File: src/rtl/config_loader_pkg.sv
// config_loader_pkg: loader state encoding and CRC-8 constants shared by the
// configuration loader and its optional CRC checker.
package config_loader_pkg;
  typedef enum logic [2:0] {IDLE, CLEAR, LOAD, SHIFT, CHECK, DONE, ERROR} state_e;
  localparam logic [7:0] CRC8_POLY = 8'h07;
  localparam logic [7:0] CRC8_INIT = 8'h00;
endpackage

File: src/rtl/config_crc8.sv
// config_crc8: bit-serial CRC-8 with an MSB-first register, consuming one chain
// bit per cycle in shift order.
module config_crc8
  import config_loader_pkg::*;
(
  input  logic       clock_i,
  input  logic       nreset_i,
  input  logic       clear_i,
  input  logic       bit_valid_i,
  input  logic       bit_i,
  output logic [7:0] crc_o
);
  logic [7:0] crc_q, crc_d;
  logic       fb;
  always_comb begin
    fb    = crc_q[7] ^ bit_i;
    crc_d = clear_i ? CRC8_INIT
          : bit_valid_i ? ({crc_q[6:0], 1'b0} ^ (fb ? CRC8_POLY : 8'h00)) : crc_q;
  end
  always_ff @(posedge clock_i)
    if (!nreset_i) crc_q <= CRC8_INIT;
    else           crc_q <= crc_d;
  assign crc_o = crc_q;
endmodule

File: src/rtl/config_loader.sv
// config_loader: clears the tile configuration chain, serialises host words into it
// LSB-first, then releases the fabric. CONFIG_LOADER_CRC_EN adds a trailing CRC-8 check.
module config_loader
  import config_loader_pkg::*;
#(
  parameter int CHAIN_LENGTH = 146,
  parameter int WORD_WIDTH   = 8,
  parameter int CLEAR_CYCLES = 2
) (
  input  logic                  clock_i,
  input  logic                  nreset_i,
  input  logic                  start_i,
  input  logic [WORD_WIDTH-1:0] word_data_i,
  input  logic                  word_valid_i,
  output logic                  word_ready_o,
  output logic                  config_out_o,
  output logic                  config_enable_o,
  output logic                  config_nreset_o,
  output logic                  fabric_nreset_o,
  output logic                  fabric_enable_o,
  output logic                  busy_o,
  output logic                  done_o,
  output logic                  error_o
);
  localparam int CW = $clog2(CHAIN_LENGTH + 1);
  localparam int IW = $clog2(WORD_WIDTH + 1);
  localparam int KW = $clog2(CLEAR_CYCLES + 1);
  localparam logic [CW-1:0] CNT_LAST = CW'(CHAIN_LENGTH - 1);
  localparam logic [IW-1:0] IDX_LAST = IW'(WORD_WIDTH - 1);
  localparam logic [KW-1:0] CLR_LAST = KW'(CLEAR_CYCLES - 1);

  state_e                  state_q, state_d;
  logic [CW-1:0]           cnt_q, cnt_d;
  logic [IW-1:0]           idx_q, idx_d;
  logic [KW-1:0]           clr_q, clr_d;
  logic [WORD_WIDTH-1:0]   sh_q, sh_d;
  logic                    config_nreset_q, config_nreset_d;
  logic                    fabric_nreset_q, fabric_nreset_d;
  logic                    fabric_enable_q, fabric_enable_d;
  logic                    xfer, chain_full, last_bit, crc_ok;

  assign xfer       = word_valid_i & word_ready_o;
  assign chain_full = cnt_q == CNT_LAST;
  assign last_bit   = chain_full || idx_q == IDX_LAST;

`ifdef CONFIG_LOADER_CRC_EN
  localparam state_e FULL_NEXT = CHECK;
  logic [7:0] crc;
  config_crc8 u_crc (
    .clock_i    (clock_i),
    .nreset_i   (nreset_i),
    .clear_i    (state_q == CLEAR),
    .bit_valid_i(config_enable_o),
    .bit_i      (sh_q[0]),
    .crc_o      (crc)
  );
  assign crc_ok = word_data_i[7:0] == crc;
`else
  localparam state_e FULL_NEXT = DONE;
  assign crc_ok = 1'b0;
`endif

  always_ff @(posedge clock_i)
    if (!nreset_i) begin
      state_q         <= IDLE;
      cnt_q           <= '0;
      idx_q           <= '0;
      clr_q           <= '0;
      sh_q            <= '0;
      config_nreset_q <= 1'b0;
      fabric_nreset_q <= 1'b0;
      fabric_enable_q <= 1'b0;
    end else begin
      state_q         <= state_d;
      cnt_q           <= cnt_d;
      idx_q           <= idx_d;
      clr_q           <= clr_d;
      sh_q            <= sh_d;
      config_nreset_q <= config_nreset_d;
      fabric_nreset_q <= fabric_nreset_d;
      fabric_enable_q <= fabric_enable_d;
    end

  always_comb begin
    state_d = state_q;
    case (state_q)
      IDLE, DONE, ERROR: if (start_i) state_d = CLEAR;
      CLEAR:             if (clr_q == CLR_LAST) state_d = LOAD;
      LOAD:              if (xfer) state_d = SHIFT;
      SHIFT:             if (last_bit) state_d = chain_full ? FULL_NEXT : LOAD;
      CHECK:             if (xfer) state_d = crc_ok ? DONE : ERROR;
      default:           state_d = IDLE;
    endcase
  end

  // Bits past the chain end in the last word are dropped by leaving SHIFT early.
  always_comb begin
    clr_d = state_q == CLEAR ? clr_q + 1'b1 : '0;
    cnt_d = state_q == CLEAR ? '0 : state_q == SHIFT ? cnt_q + 1'b1 : cnt_q;
    idx_d = state_q == SHIFT ? idx_q + 1'b1 : '0;
    sh_d  = (state_q == LOAD && xfer) ? word_data_i : state_q == SHIFT ? sh_q >> 1 : sh_q;
  end

  // Fabric reset lifts on DONE entry; enable follows one cycle later.
  always_comb begin
    word_ready_o    = state_q == LOAD || state_q == CHECK;
    config_enable_o = state_q == SHIFT;
    config_out_o    = config_enable_o & sh_q[0];
    busy_o          = state_q inside {CLEAR, LOAD, SHIFT, CHECK};
    done_o          = state_q == DONE;
    error_o         = state_q == ERROR;
    config_nreset_d = state_d != CLEAR;
    fabric_nreset_d = state_d == DONE;
    fabric_enable_d = state_q == DONE && state_d == DONE;
  end

  assign config_nreset_o = config_nreset_q;
  assign fabric_nreset_o = fabric_nreset_q;
  assign fabric_enable_o = fabric_enable_q;
endmodule

File: config.mk
export PLATFORM = ihp-sg13g2
export DESIGN_NAME = config_loader
export DESIGN_NICKNAME = d
export VERILOG_FILES = /design/src/rtl/config_loader_pkg.sv /design/src/rtl/config_crc8.sv /design/src/rtl/config_loader.sv
export SDC_FILE = /design/constraint.sdc
export NUM_CORES = 1
export LEC_CHECK = 0
export BUFFER_PORTS_ARGS = -buffer_cell sg13g2_buf_2
export CORE_MARGIN = 22
export CORE_UTILIZATION = 35
export DETAILED_ROUTE_END_ITERATION = 8
export PLACE_DENSITY = 0.58
export RECOVER_POWER = 100
export SYNTH_ARGS = -nofsm -noshare
export SYNTH_HDL_FRONTEND = slang
export SYNTH_HIERARCHICAL = 1
export SYNTH_SLANG_ARGS = --single-unit
File: constraint.sdc
create_clock -name clock_i -period 1.35 [get_ports clock_i]
set_input_delay 0.2025 -clock clock_i [delete_from_list [all_inputs] [get_ports clock_i]]
set_output_delay 0.2025 -clock clock_i [all_outputs]
set_load 0.02 [all_outputs]
==> summary.txt <==
Floorplan
  • Io pins: 21
  • Num rows: 22
  • Die footprint: 17000 sq um
  • Die X: 130 um
  • Die height: 130 um
  • Tapcell Cnt: 0
  • Core area: 7150 sq um
  • Initial Utilization: 36.5%

Timing
  • Max_slew headroom: 91.9%
  • Max frequency: 0.822 GHz
  • Worst Slack Setup Final: 0.134 ns
  • RSZ-0062 raised after global routing: no
  • Max-slew violations: 0
  • Final min period: 1.22 ns
  • Final hold vios: 0
  • Setup_tns: 0 ns
  • Slew @ Worst Pin: 0.204 ns
  • Final Skew: 0.00160 ns
  • Pins over their fanout limit: 0
  • Setup Viol. Count Final: 0
  • Part of the cycle the worst path needs: 90.1%

Critical path
  • Worst flop-to-flop path endpoint: cnt_q[7]$_SDFFE_PP0P_
  • CP max FO: 8
  • Arrival time of the worst setup path: 1.29 ns
  • Worst Setup End Kind: register
  • Reg2Reg Depth: 6
  • CP Data Required Time: 1.42 ns
  • WS Path Type: reg -> reg
  • CP Launch Type: register
  • R2R Setup Slk: 0.13 ns
  • Worst reg2reg startpoint: state_q[0]$_SDFF_PN0_

Global route
  • Pin count of the biggest net entering global routing: 9
  • Vias in the first global route: 1106
  • First-pass GRT wire length: 6.22 mm
  • Initial antenna violation count: 0
  • Overall Global Routing Usage: 3.27%
  • Final global-route overflow total: 0

Routing
  • Initial drt markers: 34
  • DR WL Metal3: 1.80 mm
  • Wire length on Metal2: 1.94 mm
  • Routed wire length: 3.82 mm
  • DR WL Metal4: 85 um
  • Routed WL per cell: 17.9 um
  • Drt drc: 0
  • Via-to-Cell Ratio: 5.01
  • Uppermost layer routed: Metal4
  • Vias: 1067
  • Remaining antenna violation count: 0
  • Drt first pass iters: 4

Min path
  • Hold Path Depth: 3
  • Hold Path Sink: sh_q[7]$_SDFFE_PN0P_
  • HP Start: word_data_i[7]
  • Hold/Removal Path Class: in -> reg

Clock network
  • Bufs on Longest Clock Path: 2
  • CTS Buf Count: 5
  • H-tree depth: 2
  • CTS hold repair buffers: 0
  • Worst-Skew Late Latency: 0.19 ns
  • Root Buffer: buf_4
  • Clk sinks: 28
  • Clock slew at reported path FFs: 0.05 ns
  • CTS tree: done

Power and ir drop
  • Leakage power: 259 nW
  • Overall power: 1.54 mW
  • Max IR drop VDD: 6.19 mV
  • Pwr Density: 508 nW/um^2

Yosys
  • Top cell type by total area after synthesis: dfrbpq_1
  • Post-synthesis cell area: 2610 sq um
  • Synthesized instance count: 156
  • Synth warn: 3
  • Seq cells post-synth: 28
  • Sequential share of the synthesized area: 52.6%
  • Synth area leaders: dfrbpq_1 (53%), nor2_1 (7.5%), nand2_1 (4.5%)
  • Top_reg_cell synth: dfrbpq_1
  • Post-synth cell types: 28
  • Top-area cell type share of the netlist area: 52.6%
  • Synthesized area per cell: 16.7 sq um

Job
  • Max Cap Violations: 0

Placed design
  • HPWL after detailed placement: 3.11 mm
  • Gpl congestion: 0.507
  • I/O Buffers: 20
  • Placed Area: 2970 sq um
  • Setup WS pre-CTS: 0.0319 ns

Final layout
  • Fillcell total: 486
  • Syn-to-layout area delta: 16.3%
  • Post-route cell area: 3030 sq um
  • Share of layout cells above drive strength 1: 9.39%
  • Diode count: 0
  • Final #Nets: 227
  • Fin util: 42.5%

Outcome
  • Status: complete, no violations
==> power by group <==
| group | switching [mW] | internal (mW) |
|---|---|---|
| clock | 0.159 | 0.137 |
| sequential | 0.00871 | 1.14 |
| combinational | 0.0558 | 0.0420 |
==> routing by layer <==
metal,vias up,GRT usage [%]
Metal1,626,-
Metal3,9,5.78
Metal5,-,0
Metal2,432,7.48
Metal4,0,0
==> flip-flops by register name, summed over array words and instances, names as in the netlist <==
signal and cells:
clr_q 2, cnt_q 8, config_nreset_o 1, fabric_enable_o 1, fabric_nreset_o 1, idx_q 4
sh_q 8, state_q 3
==> through the flow <==
stage,std cells,hold WS (ns)
detailed placement,207,0.266
floorplan,183,0.252
CTS,213,0.183
finish,213,0.189
global placement,207,0.267
global route,213,0.190
==> worst max-delay path, stage by stage (launching register included) <==
cell and delay, ns:
dfrbpq_1 0.26, nand3b_1 0.20, buf_2 0.15, nor4_2 0.18, nand3_1 0.13, xor2_1 0.11
nor2_1 0.06
==> cell usage after synthesis (2+ instances only) <==
cell and count:
dfrbpq_1 28, nor2_1 27, nand2_1 16, a21oi_1 9, inv_1 8, nor2b_1 8, xnor2_1 8, a22oi_1 7
o21ai_1 6, xor2_1 6, nand3b_1 4, and2_1 3, buf_1 3, nand3_1 3, nor3_1 3, a221oi_1 2
buf_4 2, buf_8 2, nand2b_1 2
==> placed cells by master, fill, tap and decap left out <==
| cell type | n |
|---|---|
| a21o_1 | 1 |
| nor4_1 | 1 |
| inv_2 | 1 |
| dfrbpq_1 | 28 |
| buf_4 | 5 |
| nor4_2 | 1 |
| nand2b_1 | 2 |
| and2_1 | 3 |
| buf_1 | 21 |
| a221oi_1 | 2 |
| o21ai_1 | 6 |
| inv_1 | 7 |
| nor3_1 | 3 |
| nand2_1 | 16 |
| nand4_1 | 1 |
| and3_1 | 1 |
| nand3_1 | 3 |
| xor2_1 | 6 |
| buf_2 | 12 |
| a21oi_1 | 9 |
| tiehi | 28 |
| xnor2_1 | 8 |
| nor2_1 | 27 |
| nand3b_1 | 4 |
| a22oi_1 | 7 |
| nor2b_2 | 1 |
| nor2b_1 | 8 |
| mux2_1 | 1 |
==> how the worst max path moves through the flow <==
stage                          start                    endpoint  depth (start not counted)
3_3_place_gp   state_q[0]$_SDFF_PN0_         idx_q[2]$_SDFF_PN0_                          5
6_report       state_q[0]$_SDFF_PN0_       cnt_q[7]$_SDFFE_PP0P_                          6
5_1_grt        state_q[0]$_SDFF_PN0_       cnt_q[7]$_SDFFE_PP0P_                          6
4_1_cts        state_q[0]$_SDFF_PN0_             config_enable_o                          4
3_5_place_dp   state_q[0]$_SDFF_PN0_         idx_q[2]$_SDFF_PN0_                          5
2_1_floorplan  cnt_q[0]$_SDFFE_PP0P_  fabric_nreset_o$_SDFF_PN0_                          5
==> cell type report <==
class	count	area [sq um]	area share, %
inverters	8	45.4	1.50
flip-flops and latches	28	1370	45.2
multi-input cells	111	1080	35.6
clock buffers	5	72.6	2.39
tie cells	28	203	6.70
repair buffers	33	261	8.61
==> kinds of logic after synthesis <==
family / share of synthesized area [%]
multiplexers: 0.695
AO/OA/AOI/OAI: 9.73
AND/OR/NAND/NOR: 23.2
buffers and inverters: 5.77
flip-flops: 52.6
other: 0.278
XOR/XNOR: 7.79
==> timing repair <==
action / in CTS / in global routing
pin swaps: 1 / 1
endpoints found under the setup margin: 2 / 2
setup buffers: 1 / 0
resized for setup: 0 / 2
No activity file was read; power rests on OpenSTA's default activity.
